### config.mk
export PLATFORM = asap7
export DESIGN_NAME = servo_pwm
export DESIGN_NICKNAME = d
export VERILOG_FILES = /design/src/rtl/servo_pkg.sv /design/src/rtl/pwm_period_counter.sv /design/src/rtl/servo_pwm.sv
export SDC_FILE = /design/constraint.sdc
export NUM_CORES = 1
export LEC_CHECK = 0
export BUFFER_PORTS_ARGS = -buffer_cell BUFx2_ASAP7_75t_R
export CAP_MARGIN = 15
export CORE_MARGIN = 1
export CORE_UTILIZATION = 60
export CORNER = BC
export CTS_BUF_LIST = BUFx2_ASAP7_75t_R BUFx4_ASAP7_75t_R BUFx8_ASAP7_75t_R
export DETAILED_ROUTE_END_ITERATION = 8
export PLACE_DENSITY_LB_ADDON = 0.08
export SYNTH_ARGS = -nofsm -noshare
export SYNTH_HDL_FRONTEND = slang
export SYNTH_HIERARCHICAL = 1
export SYNTH_MINIMUM_KEEP_SIZE = 0
export SYNTH_SLANG_ARGS = --single-unit
export TNS_END_PERCENT = 5
### constraint.sdc
# times in ps, capacitances in fF
create_clock -name clk_in -period 400 [get_ports clk_in]
set_input_delay 20 -clock clk_in [delete_from_list [all_inputs] [get_ports clk_in]]
set_output_delay 20 -clock clk_in [all_outputs]
set_load 2 [all_outputs]
### src/rtl/servo_pkg.sv
// Shared constants and state encoding for the servo PWM generator.
package servo_pkg;

    localparam int unsigned DUTY_W         = 24;
    localparam int unsigned SERVO_PERIOD   = 1_000_000;
    localparam int unsigned SERVO_DUTY_MIN = 20_000;
    localparam int unsigned SERVO_DUTY_MAX = 120_000;

    typedef logic [1:0] state_t;

    localparam state_t ST_IDLE  = 2'd0;
    localparam state_t ST_RUN   = 2'd1;
    localparam state_t ST_DRAIN = 2'd2;

endpackage

### src/rtl/pwm_period_counter.sv
// Free-running period counter: counts 0..PERIOD-1 while run is high, holds 0 otherwise.
module pwm_period_counter
    import servo_pkg::*;
#(
    parameter int unsigned PERIOD = SERVO_PERIOD,
    parameter int unsigned CW     = $clog2(PERIOD)
) (
    input  logic          clk_in,
    input  logic          rst,
    input  logic          run,
    output logic [CW-1:0] cnt,
    output logic          last
);

    assign last = (cnt == CW'(PERIOD - 1));

    always_ff @(posedge clk_in or posedge rst) begin
        if (rst) begin
            cnt <= '0;
        end else if (!run || last) begin
            cnt <= '0;
        end else begin
            cnt <= cnt + CW'(1);
        end
    end

endmodule

### src/rtl/servo_pwm.sv
// Servo PWM generator: per-period latched, clamped pulse width with drain-on-disable.
module servo_pwm
    import servo_pkg::*;
#(
    parameter int unsigned PERIOD   = SERVO_PERIOD,
    parameter int unsigned DUTY_MIN = SERVO_DUTY_MIN,
    parameter int unsigned DUTY_MAX = SERVO_DUTY_MAX,
    parameter int unsigned W        = DUTY_W
) (
    input  logic         clk_in,
    input  logic         rst,
    input  logic         en,
    input  logic [W-1:0] duty,
    output logic         pwm_out,
    output logic         period_start,
    output logic [W-1:0] duty_active,
    output logic         running
);

    localparam int unsigned CW = $clog2(PERIOD);

    state_t        state;
    state_t        state_nxt;
    logic [CW-1:0] cnt;
    logic [CW-1:0] cnt_nxt_c;
    logic          last;
    logic          run_c;
    logic          load_c;
    logic          active_nxt_c;
    logic [W-1:0]  duty_clamped_c;
    logic [W-1:0]  duty_nxt_c;

    function automatic logic [W-1:0] clamp_duty(input logic [W-1:0] d);
        if (d < W'(DUTY_MIN)) begin
            return W'(DUTY_MIN);
        end else if (d > W'(DUTY_MAX)) begin
            return W'(DUTY_MAX);
        end else begin
            return d;
        end
    endfunction

    assign run_c = (state != ST_IDLE);

    pwm_period_counter #(
        .PERIOD (PERIOD),
        .CW     (CW)
    ) u_counter (
        .clk_in (clk_in),
        .rst    (rst),
        .run    (run_c),
        .cnt    (cnt),
        .last   (last)
    );

    always_ff @(posedge clk_in or posedge rst) begin
        if (rst) begin
            state <= ST_IDLE;
        end else begin
            state <= state_nxt;
        end
    end

    always_comb begin
        state_nxt = state;
        case (state)
            ST_IDLE: begin
                if (en) begin
                    state_nxt = ST_RUN;
                end
            end
            ST_RUN: begin
                if (!en) begin
                    state_nxt = last ? ST_IDLE : ST_DRAIN;
                end
            end
            ST_DRAIN: begin
                if (en) begin
                    state_nxt = ST_RUN;
                end else if (last) begin
                    state_nxt = ST_IDLE;
                end
            end
            default: state_nxt = ST_IDLE;
        endcase
    end

    // Next-cycle view of counter and width, so the registered outputs line up with cnt.
    always_comb begin
        duty_clamped_c = clamp_duty(duty);
        load_c         = ((state == ST_IDLE) && en) || ((state == ST_RUN) && last);
        duty_nxt_c     = load_c ? duty_clamped_c : duty_active;
        cnt_nxt_c      = (!run_c || last) ? '0 : cnt + CW'(1);
        active_nxt_c   = (state_nxt != ST_IDLE);
    end

    always_ff @(posedge clk_in or posedge rst) begin
        if (rst) begin
            duty_active  <= W'(DUTY_MIN);
            running      <= 1'b0;
            period_start <= 1'b0;
            pwm_out      <= 1'b0;
        end else begin
            duty_active  <= duty_nxt_c;
            running      <= active_nxt_c;
            period_start <= active_nxt_c && (cnt_nxt_c == '0);
            pwm_out      <= active_nxt_c && (W'(cnt_nxt_c) < duty_nxt_c);
        end
    end

endmodule

==> flow_summary.yaml, run 1 <==
run_status:
  status: "complete, no violations"
synth:
  synth_area_leader_cell: "DFFASRHQNx1"
  syn_inst: 407
  yosys-top-cells-area: "DFFASRHQNx1 (34%), INVx1 (5.3%), XNOR2x2 (4.7%)"
  synth_cell_types: 43
  synth-xor-area-share: 0.09218
  postSynth.asyncResetShare: 1.000
  synth_top_area_frac: 0.3434
  synth_ff_type: "DFFASRHQNx1"
  avgSynthCellArea_um2: 0.1329
  synth_compound_area_frac: 0.2013
  synthesis.area_um2: 54.09
  synth-simple-area-share: 0.2644
  yosysWarningCount: 33
  synth_comb_area_leader: "simple AND/OR/NAND/NOR gates"
  synth_fa_ha_area_frac: 0.007278
  ys_ff_latch: 49
  synth_commonest_cells: "INVx1 (65), DFFASRHQNx1 (49), AND2x2 (29)"
  yosysMostFrequentCell: "INVx1"
  yosysSeqAreaShare: 0.3434
cts:
  hold_buffers: 16
  clockBufferDepth: 2
  cts_tree: "done"
  insertion_delay_ps: 43
  path_clk_slew_ps: 38
  htree_levels: 2
  cts_setup_buffers: 0
  ctsResizeCount: 0
  root_buffer: "BUFx2"
  numCtsBuffers: 5
  clkSinkCount: 49
routing:
  firstDrtPassIters: 4
  viasPerCell: 6.871
  drtAntennaViolNets: 0
  via_count: 4033
  dr.first_iter.drc_count: 91
  route.detailed.drc: 0
  routedWlPerCell_um: 1.826
  drt-total-wl_um: 1072
layout:
  syn_to_final_growth_pct: 15.47
  nets: 545
  insertedDiodeCount: 0
  fill_cells: 474
  multi_input_area_um2: 30.57
  ff_latch_area_um2: 18.57
  drive_gt1_frac: 0.3565
critical_path:
  worst_r2r_endpoint: "pwm_out"
  critPathArrivalTime_ps: 422
  cp_max_fo: 31
  reg2reg_depth: 14
  start_kind: "flip-flop"
  worst_r2r_startpoint: "u_counter/cnt[9]"
  path_class: "reg -> reg"
  end_kind: "flip-flop"
  ff2ff_setup_slack_ps: 21
  crit_required_ps: 443
sta:
  final_max_slew_viol_count: 0
  rsz0062_at_grt: "false"
  hold_viol: 0
  worst_slew_pin_slew_ps: 198.8
  tns_ps: 0
  max_freq_mhz: 2636
  finClkSkew_ps: 5.431
  min_period_over_period: 0.9486
  post-route-min-period_ps: 379.4
  finalSetupViolCount: 0
  timing.max_slew.rel_slack: 0.3786
worst_hold_path:
  hp-class: "in -> reg"
  hold_depth: 4
  hp-start: "duty[14]"
  holdPathEnd: "duty_active[14]"
global_route:
  grt_pass1_vias: 3694
  grt_pass1_wl_um: 1766
  m3_usage: 0.2103
  use_m2: 0.2352
  use_m4: 0.01773
  grt_usage: 0.09994
  grt.busiest_layer: "M2"
  grt_start_max_net_pins: 32
  grt_overflow: 0
pwr:
  p_sw_mw: 0.1496
  netSwitchingFraction: 0.4106
  p_int_mw: 0.2146
  p_seq_frac: 0.408
  power_mw: 0.3642
  p_comb_frac: 0.350
  ir_drop_uv: 2549
  cellLeakagePower_nw: 34.39
  power_density_nw_per_um2: 5831
  pwr-share-clk: 0.242
die:
  io_pins: 54
  start_util: 0.6235
  die_height_um: 11.49
  placementRows: 34
  core_area_um2: 86.75
  die-area_um2: 132.1
  die_x_um: 11.49
placement:
  dp_hpwl_um: 834.2
  gp_congestion: 0.5795
  port_buffers: 53
run:
  cap_violations: 0
==> cells in the final DEF (no fill, tap or decap), drive strengths merged <==
cell and instances:
AND2 29, AND3 13, AND4 11, AND5 7, AO21 21, AO22 3
AO221 4, AO31 1, AO32 11, AOI21 10, AOI211 5, AOI22 4
AOI221 1, BUF 82, DFFASRHQN 49, INV 68, MAJ 3, NAND2 26
NOR2 19, NOR3 4, OA21 10, OA211 3, OA22 1, OA31 3
OAI21 12, OAI22 1, OR2 8, OR3 18, OR4 9, OR5 3
TIEHI 49, XNOR2 17, XOR2 14
==> worst max-delay path by stage <==
stage,from,end,slack (ps),cells past startpoint
after floorplan,u_counter/cnt[9],pwm_out,34,14
after CTS,u_counter/cnt[9],pwm_out,25,14
final,u_counter/cnt[9],pwm_out,21,14
after global routing,u_counter/cnt[9],pwm_out,8,14
after global placement,u_counter/cnt[9],pwm_out,33,14
after detailed placement,u_counter/cnt[9],pwm_out,29,14
==> flip-flops by register name (all words and copies together), names as in the netlist <==
| register | count |
|---|---|
| u_counter/cnt | 20 |
| state | 2 |
| duty_active | 24 |
| period_start | 1 |
| pwm_out | 1 |
| running | 1 |
==> per-layer routing <==
| metal | wire length, µm | vias to the layer above | part of all wire |
|---|---|---|---|
| M1 | - | 1556 | - |
| M2 | 404 | 2204 | 0.38 |
| M3 | 553 | 242 | 0.52 |
| M4 | 86 | 31 | 0.080 |
| M5 | 28 | 0 | 0.026 |
| M6 | 0 | 0 | 0 |
| M7 | 0 | - | 0 |
==> power groups by stage <==
stage                     registers [mW]  clock network, mW  logic [mW]
final                              0.149             0.0882       0.127
after global routing               0.150             0.0935       0.134
after CTS                          0.149             0.0882       0.127
after detailed placement           0.153                  0       0.124
after global placement             0.152                  0       0.123
after floorplan                    0.149                  0       0.103
==> critical path, stage by stage, from the launching register on <==
cell         delay, ps
DFFASRHQNx1         51
INVx1               12
AND4x2              25
AND5x1              30
AND3x1              27
AO21x1              28
NAND2x1             16
BUFx3               36
OA211x2             39
AO21x1              18
OAI22x1             10
AO221x1             21
AO32x1              20
AOI221x1            14
OA211x2             25
==> cell families (layout without fill, tap and decap cells) <==
kind of cell	count (synthesis)	after routing
AOI/OAI and AO/OA	90	90
buffers and inverters	85	150
adders and majority gates	3	3
xor gates and xnor gates	31	31
and+or+nand+nor	147	147
other	2	49
DFF	49	49
==> final cells by class <==
type,count,share of cell area
multi-input combinational,271,0.4895
sequential,49,0.2974
timing repair buffer,77,0.09174
inverter,65,0.04552
tie,49,0.03431
tap,68,0.03175
clock buffer,5,0.005836
clock inverter,3,0.003968
==> stage by stage <==
step | area (µm²) | cells | worst slack (ps) | hold WS (ps) | util
after global placement | 60.68 | 563 | 32.75 | 36.66 | 0.6995
after global routing | 62.46 | 587 | 8.244 | 0.1393 | 0.7200
after floorplan | 56.15 | 454 | 33.79 | 19.54 | -
after detailed placement | 60.68 | 563 | 29.21 | 36.78 | 0.6995
final | 62.46 | 587 | 20.58 | 1.652 | 0.7200
after CTS | 62.46 | 587 | 25.18 | 1.602 | 0.7200
(Power assumes the default switching activity.)
==> run 2: changes to the inputs <==
Settings changed: CORE_UTILIZATION 60 to 25.
==> run 2 against run 1 <==
  * The flow now finishes with violations (hold timing)
  * Sequential power about the same
  * Sequential cell count unchanged
  * Count of clock-buffer cells in the layout is the same
  * Core utilization fell by 42 points
  * Via count decreased by 3.2%
  * Clock power is 22% higher
  * Die area is 110% higher
  * Cell area grew 2.5%
  * Sequential share of layout area fell by 0.71 points
  * Critical endpoint unchanged
  * Largest cell class unchanged
  * Largest power group unchanged
  * Highest routed layer unchanged
==> flow_summary.yaml, run 2 (synthesis results as in run 1) <==
routing:
  routedWlPerCell_um: 2.043
  drt-total-wl_um: 1285
  viasPerCell: 6.208
  firstDrtPassIters: 4
  via_count: 3905
  drtAntennaViolNets: 0
  dr.first_iter.drc_count: 77
  route.detailed.drc: 0
sta:
  final_max_slew_viol_count: 0
  rsz0062_at_grt: "false"
  fin_hold_ws_ps: -0.2553
  finalSetupViolCount: 0
  hold_viol: 1
  finClkSkew_ps: 3.951
  min_period_over_period: 0.9662
  worst_slew_pin_slew_ps: 146.4
  max_freq_mhz: 2587
  tns_ps: 0
  post-route-min-period_ps: 386.5
  timing.max_slew.rel_slack: 0.5424
global_route:
  grt_usage: 0.05641
  grt.busiest_layer: "M2"
  grt_overflow: 0
  grt_pass1_vias: 3680
  use_m4: 0.01256
  m3_usage: 0.1142
  grt_start_max_net_pins: 30
  grt_pass1_wl_um: 2001
  use_m2: 0.1327
layout:
  nets: 547
  final_common_cell: "BUFx2"
  drive_gt1_frac: 0.3589
  top_regs: "duty_active: 24 flops, u_counter/cnt: 20 flops, state: 2 flops"
  layout_common_cells: "BUFx2 (69), INVx1 (65), DFFASRHQNx1 (49), TIEHIx1 (49), AND2x2 (29)"
  largest_reg_flops: 24
  max_flop_register: "duty_active"
  insertedDiodeCount: 0
  syn_to_final_growth_pct: 18.30
cts:
  htree_levels: 2
  clockBufferDepth: 2
  numCtsBuffers: 5
  root_buffer: "BUFx4"
  path_clk_slew_ps: 24
  insertion_delay_ps: 47
  ctsResizeCount: 0
  clkSinkCount: 49
  cts_tree: "done"
die:
  die_x_um: 16.71
  io_pins: 54
  placementRows: 54
  start_util: 0.2535
  die_height_um: 16.71
  core_area_um2: 213.4
  die-area_um2: 279.2
placement:
  dp_hpwl_um: 1020
  gp_congestion: 0.5231
  port_buffers: 53
pwr:
  cellLeakagePower_nw: 34.73
  ir_drop_uv: 1647
  power_density_nw_per_um2: 6040
  power_mw: 0.3865
critical_path:
  cp_max_fo: 29
  reg2reg_depth: 14
  critPathArrivalTime_ps: 430
  ff2ff_setup_slack_ps: 14
  end_kind: "flip-flop"
  crit_required_ps: 444
  path_class: "reg -> reg"
  start_kind: "flip-flop"
run_status:
  violations: "hold timing"
  status: "complete, but fails checks"
worst_hold_path:
  hp-class: "in -> async"
run:
  cap_violations: 0
run 2: what timing repair did:
action / 4_1_cts / 5_1_grt
hold buffers: 16 / 0
hold endpoints to repair: 16 / 0
endpoints found under the setup margin: 0 / 0
setup buffers: 0 / 0
run 2: routing by layer:
metal,routed length (µm),up-vias
M1,-,1560
M2,570,2212
M3,634,103
M4,49,30
M5,31,0
M6,0,0
M7,0,-
run 2: worst paths after layout:
| path | start | to |
|---|---|---|
| setup / recovery | u_counter/cnt[9] | pwm_out |
| hold / removal | rst | u_counter/cnt[18] |
| setup reg to reg | u_counter/cnt[9] | pwm_out |
| hold reg to reg | duty_active[5] | duty_active[5] |
| max in group asynchronous | rst | duty_active[17] |
| min in group clk_in | duty[14] | duty_active[14] |
run 2: metrics by stage:
step | area (µm²) | hold slack, ps | instances | utilization | setup slack [ps]
2_1_floorplan | 56.15 | 19.54 | 454 | - | 33.79
3_3_place_gp | 62.02 | 37.25 | 605 | 0.2907 | 19.65
3_5_place_dp | 62.02 | 37.36 | 605 | 0.2907 | 15.79
4_1_cts | 63.99 | 0.2664 | 629 | 0.2999 | 13.60
5_1_grt | 63.99 | 0.7522 | 629 | 0.2999 | 1.194
6_report | 63.99 | -0.2553 | 629 | 0.2999 | 13.52
run 2: critical path, stage by stage, from the launching register on:
cell         delay (ps)
DFFASRHQNx1          47
INVx1                12
AND4x2               26
AND5x1               30
AND3x1               27
AO21x1               29
NAND2x1              22
BUFx3                37
OA211x2              38
AO21x1               18
OAI22x1              10
AO221x1              22
AO32x1               22
AOI221x1             14
OA211x2              25
run 2: final cells by class:
cell class	instances	area [µm²]
fill	1036	149.4
multi-input combinational	271	30.57
sequential	49	18.57
timing repair buffer	79	5.905
tap	108	3.149
inverter	65	2.843
tie	49	2.143
clock buffer	5	0.5103
clock inverter	3	0.2916
run 2: report_power, final:
group          switching [mW]  internal, mW  leakage (nW)  total, mW
Sequential             0.0124         0.136          5.23      0.148
Combinational          0.0727        0.0572          28.9      0.130
Clock                  0.0719        0.0362         0.609      0.108
Total                   0.157         0.230          34.7      0.386
==> run 3: changes to the inputs <==
Settings changed: RECOVER_POWER from default to 50.
==> run 3 against run 2 <==
  * The flow still finishes with violations (hold timing)
  * Count of clock-buffer cells in the layout stayed put
  * Die area stayed put
  * Core utilization hardly changed
  * Sequential power hardly changed
  * Global-route usage stayed put
  * Sequential share of layout area hardly changed
  * Total power hardly changed
  * Cell area hardly changed
  * Critical path type unchanged
  * Largest cell class unchanged
  * Highest routed layer unchanged
==> flow_summary.yaml, run 3 (synthesis results as in run 1) <==
critical_path:
  worst_r2r_endpoint: "pwm_out"
  ff2ff_setup_slack_ps: 14
  critPathArrivalTime_ps: 430
  crit_required_ps: 444
  end_kind: "flip-flop"
  cp-startpoint: "u_counter/cnt[9]"
  path_class: "reg -> reg"
  start_kind: "flip-flop"
  reg2reg_depth: 14
  cp_max_fo: 29
  worst_r2r_startpoint: "u_counter/cnt[9]"
  worstSetupEndpoint: "pwm_out"
sta:
  final_max_slew_viol_count: 0
  worst_slew_pin_slew_ps: 145.7
  fin_hold_ws_ps: -0.2553
  finalSetupViolCount: 0
  post-route-min-period_ps: 386.5
  rsz0062_at_grt: "false"
  finClkSkew_ps: 3.951
  timing.max_slew.rel_slack: 0.5446
  tns_ps: 0
  min_period_over_period: 0.9662
  hold_viol: 1
  max_freq_mhz: 2587
global_route:
  grt_pass1_vias: 3680
  grt_start_max_net_pins: 30
  grt_usage: 0.05641
  grt_overflow: 0
  grt_pass1_wl_um: 2001
routing:
  via_count: 3905
  wl_m4_um: 49
  dr.first_iter.drc_count: 77
  drtAntennaViolNets: 0
  firstDrtPassIters: 4
  route.detailed.drc: 0
  routedWlPerCell_um: 2.043
  drt-total-wl_um: 1285
  wl_m2_um: 570
  wl_m3_um: 634
  viasPerCell: 6.208
die:
  die_x_um: 16.71
  placementRows: 54
  die_height_um: 16.71
  io_pins: 54
  die-area_um2: 279.2
  core_area_um2: 213.4
  start_util: 0.2535
cts:
  clkSinkCount: 49
  root_buffer: "BUFx4"
  cts_setup_buffers: 0
  path_clk_slew_ps: 24
  clockBufferDepth: 2
  cts_tree: "done"
  numCtsBuffers: 5
  insertion_delay_ps: 47
  htree_levels: 2
layout:
  fin_cells: 629
  max_flop_register: "duty_active"
  finish.utilization: 0.2999
  layout_common_cells: "BUFx2 (70), INVx1 (65), DFFASRHQNx1 (49), TIEHIx1 (49), AND2x2 (29)"
  drive_gt1_frac: 0.3589
  syn_to_final_growth_pct: 18.27
  nets: 547
  stdcell_area_um2: 63.98
  largest_reg_flops: 24
  top_regs: "duty_active: 24 flops, u_counter/cnt: 20 flops, state: 2 flops"
  insertedDiodeCount: 0
  final_common_cell: "BUFx2"
pwr:
  p_comb_frac: 0.336
  p_seq_frac: 0.384
  p_int_mw: 0.2294
  ir_drop_uv: 1647
  pwr-share-clk: 0.280
  netSwitchingFraction: 0.4061
  cellLeakagePower_nw: 34.71
  power_density_nw_per_um2: 6039
  p_sw_mw: 0.1569
placement:
  port_buffers: 53
  place_inst: 605
  dp_hpwl_um: 1020
  gp_congestion: 0.5231
  placed_cell_area_um2: 62.02
run:
  cap_violations: 0
worst_hold_path:
  hp-class: "in -> async"
run_status:
  violations: "hold timing"
  status: "complete, but fails checks"
## run 3: cell count changes in the layout (fill, tap and decap cells not counted)
cell | previous run | this run
BUFx2 | 69 | 70
BUFx3 | 10 | 9
## run 3: repair_timing
item / 4_1_cts / 5_1_grt
hold endpoints to repair: 16 / 0
resized for setup: 0 / 0
endpoints found under the setup margin: 0 / 0
hold buffers: 16 / 0
## run 3: worst min path at each step
stage,from,endpoint,slack [ps],depth (start not counted)
floorplan,en,state[0],20,1
CTS,duty[2],duty_active[2],0.3,3
finish,rst,u_counter/cnt[18],-0.3,2
detailed placement,en,state[0],37,2
global route,duty[0],duty_active[0],0.8,3
global placement,en,state[0],37,2
## run 3: worst max-delay path, cell delays in order (launching register included)
cell,delay (ps)
DFFASRHQNx1,47
INVx1,12
AND4x2,26
AND5x1,30
AND3x1,27
AO21x1,29
NAND2x1,22
BUFx3,37
OA211x2,38
AO21x1,18
OAI22x1,10
AO221x1,22
AO32x1,22
AOI221x1,14
OA211x2,25
## run 3: through the flow
stage	setup slack [ps]	total power [mW]	hold WS, ps
6_report	13.52	0.3864	-0.2553
5_1_grt	1.194	0.4058	0.7522
4_1_cts	13.60	0.3935	0.2664
3_5_place_dp	15.79	0.2808	37.36
3_3_place_gp	19.65	0.2812	37.25
2_1_floorplan	33.79	0.2519	19.54
## run 3: final cells by class
type | count | area (µm²)
inverter | 65 | 2.843
sequential | 49 | 18.57
tap | 108 | 3.149
fill | 1037 | 149.4
multi-input combinational | 271 | 30.57
clock buffer | 5 | 0.5103
tie | 49 | 2.143
clock inverter | 3 | 0.2916
timing repair buffer | 79 | 5.890
## run 3: layer usage
layer  vias to the layer above  part of all wire  GRT usage
M1                        1560                 -          -
M2                        2212              0.44     0.1327
M3                         103              0.49     0.1142
M6                           0                 0          0
M7                           -                 0          0
M5                           0             0.024    0.01417
M4                          30             0.038    0.01256
## run 3: power groups by stage
stage | clock, mW | combinational, mW | sequential [mW]
after CTS | 0.113 | 0.132 | 0.149
after detailed placement | 0 | 0.128 | 0.153
after global routing | 0.118 | 0.138 | 0.150
after floorplan | 0 | 0.103 | 0.149
final | 0.108 | 0.130 | 0.148
after global placement | 0 | 0.129 | 0.153
